`src/rtl/ifetch_queue.sv`:
```
// Instruction fetch front end: fetch PC register feeding a 2-entry {pc, instr} queue to decode.
// Optional misaligned-redirect trap is enabled by defining IFETCH_MISALIGN_TRAP_EN.
module ifetch_queue #(
    parameter int                AWIDTH   = 32,
    parameter int                DWIDTH   = 32,
    parameter logic [AWIDTH-1:0] RESET_PC = '0
) (
    input  logic              clk,
    input  logic              rst,
    input  logic              redirect_valid,
    input  logic [AWIDTH-1:0] redirect_pc,
    output logic [AWIDTH-1:0] imem_pc,
    input  logic [DWIDTH-1:0] imem_instr,
    output logic              out_valid,
    input  logic              out_ready,
    output logic [DWIDTH-1:0] out_instr,
    output logic [AWIDTH-1:0] out_pc,
    output logic              misalign_err
);

    typedef struct packed {
        logic [AWIDTH-1:0] pc;
        logic [DWIDTH-1:0] instr;
    } entry_t;

    typedef enum logic [1:0] {
        EMPTY = 2'd0,
        ONE   = 2'd1,
        FULL  = 2'd2
    } state_t;

    state_t            state;
    entry_t            ent [2];
    logic              wptr;
    logic              rptr;
    logic              valid_q;
    logic              halted;
    logic              err_q;
    logic [AWIDTH-1:0] fetch_pc;
    logic [AWIDTH-1:0] target;
    logic              target_bad;
    logic              pop;
    logic              push;

`ifdef IFETCH_MISALIGN_TRAP_EN
    assign target     = redirect_pc;
    assign target_bad = |redirect_pc[1:0];
`else
    // Low bits are dropped so a stray misaligned target still fetches the enclosing word.
    assign target     = redirect_pc & ~AWIDTH'(3);
    assign target_bad = 1'b0;
`endif

    assign pop  = valid_q & out_ready;
    assign push = ~redirect_valid & ~halted & ((state != FULL) | pop);

    always_ff @(posedge clk or posedge rst) begin
        if (rst) begin
            state    <= EMPTY;
            valid_q  <= 1'b0;
            wptr     <= 1'b0;
            rptr     <= 1'b0;
            halted   <= 1'b0;
            err_q    <= 1'b0;
            fetch_pc <= RESET_PC;
            ent[0]   <= '0;
            ent[1]   <= '0;
        end else if (redirect_valid) begin
            // Flush wins over everything; a same-cycle pop has already been consumed by decode.
            state   <= EMPTY;
            valid_q <= 1'b0;
            wptr    <= 1'b0;
            rptr    <= 1'b0;
            if (target_bad) begin
                halted <= 1'b1;
                err_q  <= 1'b1;
            end else begin
                halted   <= 1'b0;
                err_q    <= 1'b0;
                fetch_pc <= target;
            end
        end else begin
            if (push) begin
                ent[wptr] <= '{pc: fetch_pc, instr: imem_instr};
                wptr      <= ~wptr;
                fetch_pc  <= fetch_pc + AWIDTH'(4);
            end
            if (pop)
                rptr <= ~rptr;
            case (state)
                EMPTY: begin
                    if (push) begin
                        state   <= ONE;
                        valid_q <= 1'b1;
                    end
                end
                ONE: begin
                    if (push && !pop) begin
                        state <= FULL;
                    end else if (pop && !push) begin
                        state   <= EMPTY;
                        valid_q <= 1'b0;
                    end
                end
                FULL: begin
                    if (pop && !push)
                        state <= ONE;
                end
                default: begin
                    state   <= EMPTY;
                    valid_q <= 1'b0;
                end
            endcase
        end
    end

    assign imem_pc      = fetch_pc;
    assign out_valid    = valid_q;
    assign out_pc       = ent[rptr].pc;
    assign out_instr    = ent[rptr].instr;
    assign misalign_err = err_q;

endmodule

```
`config.mk`:
```
export PLATFORM = ihp-sg13g2
export DESIGN_NAME = ifetch_queue
export DESIGN_NICKNAME = d
export VERILOG_FILES = /design/src/rtl/ifetch_queue.sv
export SDC_FILE = /design/constraint.sdc
export NUM_CORES = 1
export LEC_CHECK = 0
export ABC_AREA = 0
export BUFFER_PORTS_ARGS = -buffer_cell sg13g2_buf_2
export CAP_MARGIN = 40
export CORE_UTILIZATION = 35
export CTS_CLUSTER_SIZE = 7
export DETAILED_ROUTE_END_ITERATION = 8
export PLACE_DENSITY = 0.68
export REMOVE_ABC_BUFFERS = 1
export SYNTH_ARGS = -nofsm -noshare
export SYNTH_HDL_FRONTEND = slang
export SYNTH_SLANG_ARGS = --single-unit
export TNS_END_PERCENT = 30
```
`constraint.sdc`:
```
create_clock -name clk -period 4.8 [get_ports clk]
set_input_delay 0.96 -clock clk [delete_from_list [all_inputs] [get_ports clk]]
set_output_delay 0.96 -clock clk [all_outputs]
set_load 0.005 [all_outputs]
```
After elaboration in Yosys (flattened, before gate mapping). Index checks and enable logic that the tools add are counted.

Register bits: 165. Logic and storage cells: 64. Output and inout bits: 98.

Reduce and logical (&&, ||, !) cells: 11. Add/subtract/negate cells: 1. Multiplexer cells: 23. Equality and inequality tests: 9. Bitwise gates (word level): 8. Order comparisons: 3.

Operators by type and width (count): two-way mux 64 bit (4); bitwise mux 128 bit (1); demux 64 bit (select 1 bit) (1); two-way mux 32 bit (2); adder 32 x 3 -> 32 bit, second input constant (1); inequality test 3 bit, second input constant (4); two-way mux 2 bit (5); two-way mux 1 bit (8); one-hot mux 2 bit (3 select lines) (1); >= comparator 2 bit, second input constant (2); inequality test 2 bit, second input constant (2); inequality test 4 bit, second input constant (1); inverter 1 -> 2 bit (2); AND reduction 4 bit (1); nonzero test 2 bit (2); logical AND 1 bit (3); inverter 1 bit (3); one-hot mux 1 bit (3 select lines) (1); AND reduction 3 bit (1); bitwise AND 1 bit (2); equality test 2 x 1 -> 1 bit, second input constant (1); equality test 2 bit, second input constant (1); logical NOT 1 bit (2); logical NOT 2 bit (1); 3 further kinds (3).

Longest topological paths before layout. Gate-level depths: netlist (run 1).

Word-level depth: 9. Gate-level depth with buffers: 9.

Worst setup path before layout (run 1). No wires, ideal clock.

Path kind: input-to-reg. Start: input out_ready. End: register ent[103] in the netlist's numbering. Setup slack: 3.031 ns. Path buffers: 2. Data required time: 4.678 ns. Arrival time: 1.647 ns. Stages on the path: 7. Cell sequence: nand2_2 -> nand2_2 -> inv_1 -> nor3_1 -> buf_2 -> buf_4 -> mux2_1.

Longest elaborated chain between the ends: 4.

Ends and longest elaborated chain: from (decl) (RTL line 15) `input logic out_ready,`; bitwise AND 1 bit (RTL line 54) `assign pop = valid_q & out_ready;`; OR 1 bit (RTL line 55) `assign push = ~redirect_valid & ~halted & ((state != FULL) | pop);`; bitwise AND 1 bit (RTL line 55); AND reduction 2 bit (no source line); to (signal, indexed assignment) (RTL line 84) `ent[wptr] <= '{pc: fetch_pc, instr: imem_instr};`; to (decl) (RTL line 33) `entry_t ent [2];`.

Every way passes these cells. A chain may end at the register's enable or synchronous reset.

Final worst setup path (run 1).
Start: register rptr. End: output out_instr[17].

Longest elaborated chain between the ends: 4.

Ends and longest elaborated chain: from (decl) (RTL line 35) `logic rptr;`; from (signal assigned) (RTL line 89) `rptr <= ~rptr;`; inverter 1 -> 2 bit (implied by the code) (RTL line 120) `assign out_instr = ent[rptr].instr;`; two-way mux 64 bit (implied by the code) (3 in series) (RTL line 120); to (decl) (RTL line 16) `output logic [DWIDTH-1:0] out_instr,`.

Every way passes these cells. The select of a mux whose other input is x is not followed.

==> results of run 1 <==
[layout make-up]
type	count	share of cell area [%]
repair buffers	231	11.9
multi-input cells	375	31.5
clock inverters	1	0.0329
tie cells	5	0.219
clock buffers	49	9.08
flip-flops and latches	159	47.0
inverters	9	0.296
[metal layers]
metal	vias to the layer above	share of wire, %	global-route usage [%]
Metal1	2686	-	-
Metal2	2334	53	15.5
Metal3	30	46	10.8
Metal4	2	0.41	0
Metal5	-	0.015	0
[cells by family after synthesis]
group	share of synthesized area, %
multiplexers	24.0
flip-flops	57.0
AND/OR/NAND/NOR	9.12
buffers and inverters	4.81
AO/OA/AOI/OAI	2.75
XOR/XNOR	2.23
other	0.0531
[power by group]
group | internal (mW) | total [mW] | switching [mW]
combinational | 0.424 | 0.678 | 0.253
sequential | 2.26 | 2.40 | 0.140
clock | 0.988 | 1.42 | 0.436
[flip-flops by register name, summed over array words and instances, names as in the netlist]
register   cells
wptr           1
rptr           1
imem_pc       30
state          2
ent          124
out_valid      1
[per-stage QoR]
stage	instance area, um2	cells
6_report	16600	829
4_1_cts	16600	829
3_3_place_gp	15000	779
3_5_place_dp	15000	779
5_1_grt	16600	829
2_1_floorplan	13100	548
[worst max-delay path by stage]
stage | endpoint | slack [ps] | start
finish | out_instr[17] | 2130 | rptr
global route | out_instr[8] | 1960 | rptr
CTS | out_instr[8] | 2040 | rptr
detailed placement | ent[91] | 1960 | out_ready
global placement | ent[91] | 1960 | out_ready
floorplan | ent[100] | 210 | out_ready
[Yosys cell counts (all sizes together), types with 6 or more instances]
cell type	instances
buf	56
dfrbpq	159
inv	9
mux2	181
nand2	47
nand3	17
nand4	15
nor2	8
nor2b	9
nor3	7
o21ai	31
or4	8
xnor2	6
xor2	15
[critical path: stages (launching register included)]
cell      delay [ps]
dfrbpq_1         250
buf_1            230
buf_1            280
buf_1            280
mux2_1           220
buf_2             80
==> impl_metrics.json, run 1 <==
{
  "status": "finished, violations left",
  "violations": "fanout limit",
  "worst_slew_pin_slew_ps": 657,
  "dp.final_hpwl_um": 20300,
  "syn_avg_cell_area_um2": 22.8,
  "post-cts-setup-buffer-count": 0,
  "hold_buffers": 0,
  "ios": 166,
  "r2r_cells": 7,
  "min_from": "ent[57]",
  "num_rows": 51,
  "p_leak_nw": 1460,
  "layout_common_cells": "mux2_1 (181), dfrbpq_1 (159), buf_2 (158), buf_1 (73), nand2_1 (45)",
  "syn-cell-area_um2": 13700,
  "grt_pass1_wl_um": 40100,
  "slew_headroom_pct": 73.8,
  "n_antenna_cell": 0,
  "endpoint_kind": "output port",
  "grt_usage_pct": 6.46,
  "dr_wl_metal4_um": 108,
  "drt_iter0_drc": 224,
  "layout.nets": 898,
  "h-tree-depth": 5,
  "fin_ws_ps": 2130,
  "io_buffers": 158,
  "skew_ps": 16.0,
  "final_common_cell": "mux2_1",
  "cts_tree": "done",
  "ys.flop_type": "dfrbpq_1",
  "r2r-end": "ent[91]",
  "holdWs_ps": 285,
  "area_growth_pct": 21.2,
  "drv_cap": 0,
  "fin_tns_setup_ps": 0,
  "initial_core_util_pct": 35.9,
  "wl_per_cell_um": 31.8,
  "fin_util_pct": 43.5,
  "hold_viol": 0,
  "crit_fanout": 8,
  "ant_nets": 0,
  "arrival_ps": 1710,
  "cts-buffers-inserted": 49,
  "drive_gt1_share_pct": 25.7,
  "holdPathStages": 2,
  "yosysTopAreaCell": "dfrbpq_1",
  "critical_path_class": "reg -> out",
  "cts.clk_slew.worst_paths_ps": 30,
  "worstReg2RegStart": "out_valid",
  "postSynthCellCount": 600,
  "tapCellCount": 0,
  "hold_path_end": "ent[57]",
  "required_ps": 3840,
  "fp.dieArea_um2": 54100,
  "grt_overflow_total": 0,
  "fmax_ghz": 0.375,
  "start_kind": "register",
  "drc": 0,
  "routed_wl_um": 26400,
  "finalCritPeriodShare_pct": 55.6,
  "cts_resized": 0,
  "routed-via-count": 5052,
  "grt_pass1_vias": 5597,
  "drtPass1Iterations": 4,
  "hold_path.class": "reg -> reg",
  "slew_violations": 0,
  "rrSetupSlack_ps": 2830,
  "chipWidth_um": 233,
  "yosysUniqueCellTypes": 34,
  "wl_metal3_um": 12200,
  "fp.dieH_um": 233,
  "grt_max_degree": 17,
  "power_mw": 4.50,
  "via_per_inst": 6.09,
  "clkSinkCount": 159,
  "rsz0062_at_grt": "no",
  "grt_antenna_before_repair": 0,
  "clockBufferDepth": 3,
  "report.final.setup_viol": 0,
  "pre_cts_ws_ps": 1960,
  "multi_input_area_um2": 5210,
  "ys_ff_latch": 159,
  "fanout_violations": 1,
  "fp.coreArea_um2": 38000,
  "metal2Wirelength_um": 14100,
  "synth_top_area_share_pct": 57.0,
  "regArea_um2": 7790,
  "n_fill_cell": 2224,
  "synthTopCellsByArea": "dfrbpq_1 (57%), mux2_1 (24%), nand2_1 (2.4%)",
  "ys_warn_count": 1,
  "clockRootBuffer": "buf_8",
  "min_period_ps": 2670,
  "clk-insertion-delay-late_ps": 370,
  "ys_seq_area_share_pct": 57.0,
  "power-per-cell-area_nw_per_um2": 272,
  "place_congestion": 0.531,
  "ir_worst_vdd_v": 0.00496
}
Power figures use the tool's default switching activity.
==> run 2: changes to the inputs <==
--- a/config.mk
+++ b/config.mk
@@ -5,13 +5,13 @@
 export SDC_FILE = /design/constraint.sdc
 export NUM_CORES = 1
 export LEC_CHECK = 0
-export ABC_AREA = 0
+export ABC_AREA = 1
 export BUFFER_PORTS_ARGS = -buffer_cell sg13g2_buf_2
 export CAP_MARGIN = 40
 export CORE_UTILIZATION = 35
 export CTS_CLUSTER_SIZE = 7
 export DETAILED_ROUTE_END_ITERATION = 8
-export PLACE_DENSITY = 0.68
+export PLACE_DENSITY = 0.7
 export REMOVE_ABC_BUFFERS = 1
 export SYNTH_ARGS = -nofsm -noshare
 export SYNTH_HDL_FRONTEND = slang
==> constraint.sdc (replaced) <==
create_clock -name clk -period 2.3 [get_ports clk]
set_input_delay 0.46 -clock clk [delete_from_list [all_inputs] [get_ports clk]]
set_output_delay 0.46 -clock clk [all_outputs]
set_load 0.005 [all_outputs]
==> run 2 against run 1 <==
Compared with the run above:
- the flow still finishes with violations (fanout limit)
- largest cell class unchanged
- hold slack worse by 18 ps
- highest routed layer is now Metal4
- critical endpoint is now imem_pc[28]
- worst setup slack worse by 1800 ps
- count of clock-buffer cells in the layout did not move
- synthesized cell count rose by 31%
- core utilization rose by 1.1 points
- sequential share of layout area decreased by 0.60 points
- first-iteration DRC count is 34% higher
==> impl_metrics.json, run 2 <==
{
  "status": "finished, violations left",
  "violations": "fanout limit",
  "routed_wl_um": 28400,
  "ys_ff_latch": 159,
  "grt_pass1_wl_um": 43200,
  "fp.dieH_um": 230,
  "endpoint_kind": "register",
  "cts_resized": 0,
  "finalCritPeriodShare_pct": 87.7,
  "required_ps": 2550,
  "layout.nets": 1116,
  "clkSinkCount": 159,
  "min_period_ps": 2020,
  "hold_viol": 0,
  "fin_util_pct": 44.6,
  "io_buffers": 158,
  "fp.coreArea_um2": 37600,
  "report.final.setup_viol": 0,
  "cts.clk_slew.worst_paths_ps": 30,
  "fp.dieArea_um2": 53100,
  "grt_max_degree": 17,
  "final_common_cell": "nand2_1",
  "start_kind": "register",
  "wl_per_cell_um": 27.1,
  "place_area_um2": 15300,
  "arrival_ps": 2270,
  "via_per_inst": 5.78,
  "design_area_um2": 16800,
  "ant_nets": 0,
  "initial_core_util_pct": 35.6,
  "drv_cap": 0,
  "finish.cell_count_without_fillers": 1047,
  "cts-buffers-inserted": 49,
  "routed-via-count": 6052,
  "worst_slew_pin_slew_ps": 270,
  "syn_avg_cell_area_um2": 17.0,
  "dp.final_hpwl_um": 22000,
  "h-tree-depth": 5,
  "drive_gt1_share_pct": 22.0,
  "synth_commonest_cells": "nand2_1 (183), dfrbpq_1 (159), o21ai_1 (143), inv_1 (84), mux2_1 (62)",
  "ys.flop_type": "dfrbpq_1",
  "ys_warn_count": 1,
  "synthTopCellsByArea": "dfrbpq_1 (58%), nand2_1 (9.9%), o21ai_1 (9.7%)",
  "grt_pass1_vias": 6433,
  "post-cts-setup-buffer-count": 0,
  "placedCellCount": 997,
  "slew_violations": 0,
  "postSynthCellCount": 787,
  "place_congestion": 0.536,
  "num_rows": 51,
  "ys_seq_area_share_pct": 58.3,
  "clockRootBuffer": "buf_8",
  "yosysUniqueCellTypes": 23,
  "yosysTopAreaCell": "dfrbpq_1",
  "fmax_ghz": 0.496,
  "hold_buffers": 0,
  "area_growth_pct": 25.6,
  "synth_top_area_share_pct": 58.3,
  "tapCellCount": 0,
  "cts_tree": "done",
  "p_leak_nw": 1410,
  "fanout_violations": 1,
  "fin_tns_setup_ps": 0,
  "crit_fanout": 4,
  "critical_path_class": "reg -> reg",
  "drtPass1Iterations": 4,
  "power-per-cell-area_nw_per_um2": 552,
  "skew_ps": 4.94,
  "slew_headroom_pct": 89.2,
  "ir_worst_vdd_v": 0.0216,
  "n_antenna_cell": 0,
  "clockBufferDepth": 3,
  "syn-cell-area_um2": 13400,
  "clk-insertion-delay-late_ps": 370,
  "grt_usage_pct": 7.11,
  "layout_common_cells": "nand2_1 (183), buf_2 (167), dfrbpq_1 (159), o21ai_1 (143), inv_1 (85)",
  "ios": 166,
  "rsz0062_at_grt": "no",
  "largest_reg_flops": 124,
  "holdWs_ps": 267,
  "drt_iter0_drc": 301,
  "drc": 0,
  "chipWidth_um": 230,
  "grt_overflow_total": 0,
  "hold_path.class": "in -> reg",
  "grt_antenna_before_repair": 0,
  "top_register": "ent",
  "synth.most_common_cell": "nand2_1"
}
## run 2: changes by cell type after synthesis, sizes merged, moves of 8 or more
cell / delta
nand2: +137
mux2: -119
o21ai: +112
inv: +77
nor2: +20
xor2: -15
nand4: -14
nand3: +13
a21oi: +9
or4: -8
## run 2: cells by family after synthesis
| logic type | Yosys count | share of synthesized area [%] |
|---|---|---|
| xor+xnor | 5 | 0.543 |
| mux | 62 | 8.42 |
| other cells | 1 | 0.0543 |
| buf+inv | 135 | 6.21 |
| simple gates | 257 | 14.9 |
| flops | 159 | 58.3 |
| compound gates | 168 | 11.6 |
## run 2: layout make-up
type | count | area [um2]
Clock inverter | 1 | 5.44
Inverter | 86 | 472
Tie cell | 5 | 36.3
Clock buffer | 49 | 1500
Sequential cell | 159 | 7790
Timing Repair Buffer | 255 | 2230
Multi-Input combinational cell | 492 | 4730
Fill cell | 2231 | 20800
## run 2: through the flow
step | total power, mW | setup WS [ps]
2_1_floorplan | 5.71 | -1070
3_3_place_gp | 6.27 | 343
3_5_place_dp | 6.32 | 295
4_1_cts | 9.32 | 282
5_1_grt | 9.65 | 92.6
6_report | 9.26 | 283
## run 2: critical path, cell delays in order, from the launching register on
cell	delay, ps
dfrbpq_1	220
nand2_2	100
nor3_2	120
nand4_1	250
nor3_2	160
nand3_1	230
nor3_2	140
nand3_1	240
inv_2	80
nand3_1	140
nor2_2	90
nand3b_1	80
nand2_1	50
## run 2: report_power, final
group,switching (mW),internal [mW]
combinational,0.690,0.670
clock,0.926,2.06
sequential,0.244,4.67
total,1.86,7.40
## run 2: layer usage
layer | GRT usage, % | wire length, um | vias to the layer above
Metal3 | 12.0 | 13400 | 77
Metal5 | 0 | 0 | -
Metal1 | - | - | 3220
Metal4 | 0.0495 | 365 | 0
Metal2 | 16.9 | 14600 | 2755
## run 2: final timing paths
path / startpoint / to / slack (ps) / cells past startpoint
worst max-delay path: imem_pc[3] / imem_pc[28] / 280 / 12
worst min-delay path: redirect_pc[7] / imem_pc[7] / 270 / 3
worst max register to register: imem_pc[3] / imem_pc[28] / 280 / 12
worst min register to register: ent[0] / ent[0] / 290 / 2
max in group asynchronous: rst / ent[111] / 1200 / 5
min in group asynchronous: rst / ent[2] / 470 / 2
==> run 3: changes to the inputs <==
--- a/config.mk
+++ b/config.mk
@@ -5,7 +5,7 @@
 export SDC_FILE = /design/constraint.sdc
 export NUM_CORES = 1
 export LEC_CHECK = 0
-export ABC_AREA = 1
+export ABC_AREA = 0
 export BUFFER_PORTS_ARGS = -buffer_cell sg13g2_buf_2
 export CAP_MARGIN = 40
 export CORE_UTILIZATION = 35
==> run 3 against run 2 <==
Compared with the run above:
- the flow still finishes with violations (fanout limit)
- hold slack got worse by 4.5 ps
- clock power about the same
- power increased by 1.8%
- sequential share of layout area increased by 0.21 points
- final cell count decreased by 19%
- non-clock buffer count decreased by 10
- combinational power increased by 6%
- sequential power increased by 2%
- first-iteration DRC count decreased by 23%
- clock skew increased by 0.93 ps
- wire length decreased by 5.8%
- critical path type is now reg -> out
- critical endpoint is now out_pc[21]
==> impl_metrics.json, run 3 (synthesis gave the netlist of run 1 again) <==
{
  "min_period_ps": 1870,
  "critPathSlowestCell": "buf_1",
  "holdPathStages": 3,
  "hold_buffers": 0,
  "worstReg2RegStart": "imem_pc[18]",
  "post-cts-setup-buffer-count": 0,
  "fp.dieH_um": 233,
  "rrSetupSlack_ps": 650,
  "area_growth_pct": 22.2,
  "ant_nets": 0,
  "cts_tree": "done",
  "grt_usage_pct": 6.62,
  "chipWidth_um": 233,
  "final_common_cell": "mux2_1",
  "drv_cap": 0,
  "worst_slew_pin_slew_ps": 405,
  "status": "finished, violations left",
  "arrival_ps": 1410,
  "drt_iter0_drc": 232,
  "min_from": "redirect_pc[17]",
  "num_rows": 51,
  "fin_util_pct": 43.9,
  "slew_violations": 0,
  "wl_per_cell_um": 31.7,
  "grt_antenna_before_repair": 0,
  "top_register": "ent",
  "largest_reg_flops": 124,
  "clk-insertion-delay-late_ps": 370,
  "power-per-cell-area_nw_per_um2": 565,
  "initial_core_util_pct": 35.9,
  "ir_worst_vdd_v": 0.00628,
  "grt_pass1_wl_um": 41100,
  "clkSinkCount": 159,
  "slew_headroom_pct": 83.9,
  "drc": 0,
  "grt_max_degree": 17,
  "h-tree-depth": 5,
  "io_buffers": 158,
  "p_leak_nw": 1460,
  "skew_ps": 5.87,
  "required_ps": 1840,
  "grt_pass1_vias": 5683,
  "fmax_ghz": 0.535,
  "fp.coreArea_um2": 38000,
  "place_congestion": 0.541,
  "critical_path_class": "reg -> out",
  "layout.nets": 912,
  "violations": "fanout limit",
  "routed_wl_um": 26800,
  "drtPass1Iterations": 4,
  "clockBufferDepth": 3,
  "ios": 166,
  "worst-path-buf-inv": 3,
  "routed-via-count": 5024,
  "holdWs_ps": 262,
  "power_mw": 9.43,
  "tapCellCount": 0,
  "crit_path_frequent_cell": "buf_1",
  "crit_fanout": 8,
  "clockRootBuffer": "buf_8",
  "start_kind": "register",
  "cpLargestDelayFamily": "buffers and inverters",
  "endpoint_kind": "output port",
  "fp.dieArea_um2": 54100,
  "path_cells": "buf_1, buf_1, mux2_1, buf_2",
  "hold_path_end": "imem_pc[17]",
  "cts-buffers-inserted": 49,
  "grt_overflow_total": 0,
  "drive_gt1_share_pct": 26.5,
  "n_antenna_cell": 0,
  "cts.clk_slew.worst_paths_ps": 20,
  "via_per_inst": 5.96,
  "r2r-end": "imem_pc[26]",
  "finalCritPeriodShare_pct": 81.2,
  "report.final.setup_viol": 0,
  "cts_resized": 0,
  "layout_common_cells": "mux2_1 (181), buf_2 (166), dfrbpq_1 (159), buf_1 (77), nand2_1 (45)",
  "hold_path.class": "in -> reg",
  "dp.final_hpwl_um": 20600,
  "r2r_cells": 6,
  "critPathMaxStageDelay_ps": 270,
  "hold_viol": 0,
  "fanout_violations": 1,
  "rsz0062_at_grt": "no"
}
## run 3: cell count changes in the layout (fill, tap and decap cells not counted), sizes merged, moves of 9 or more
cell	change
nand3	-13
mux2	+119
a21oi	-9
xor2	+15
nand2	-137
buf	-10
inv	-77
nor2	-20
nand4	+14
o21ai	-112
## run 3: routing by layer
metal	track usage [%]	wire length, um
Metal3	11.3	12700
Metal5	0	0
Metal2	15.6	14000
Metal4	0	56
## run 3: report_power, final
group	switching [mW]	total [mW]	internal, mW
clock	0.913	2.98	2.06
combinational	0.542	1.44	0.894
sequential	0.294	5.02	4.72
## run 3: worst max path at each step
| stage | startpoint | end | cells past startpoint |
|---|---|---|---|
| final | rptr | out_pc[21] | 4 |
| after global routing | rptr | out_pc[21] | 4 |
| after CTS | rptr | out_pc[21] | 4 |
| after detailed placement | out_ready | imem_pc[26] | 7 |
| after global placement | out_ready | imem_pc[26] | 7 |
| after floorplan | out_ready | ent[100] | 5 |
## run 3: layout make-up
cell class,instances,area (um2)
Inverter,9,49.0
Sequential cell,159,7790
Fill cell,2204,21300
Multi-Input combinational cell,375,5210
Tie cell,5,36.3
Clock buffer,49,1500
Clock inverter,1,5.44
Timing Repair Buffer,245,2100
## run 3: metrics by stage
step | cells | TNS (ps) | setup WS [ps] | instance area [um2]
floorplan | 548 | -331750 | -1790 | 13100
global placement | 793 | 0 | 588 | 15200
detailed placement | 793 | 0 | 585 | 15200
CTS | 843 | 0 | 370 | 16700
global route | 843 | 0 | 295 | 16700
finish | 843 | 0 | 432 | 16700
## run 3: worst min-delay path, stage by stage
cell,delay [ps]
buf_2,60
nand2_1,30
o21ai_1,40
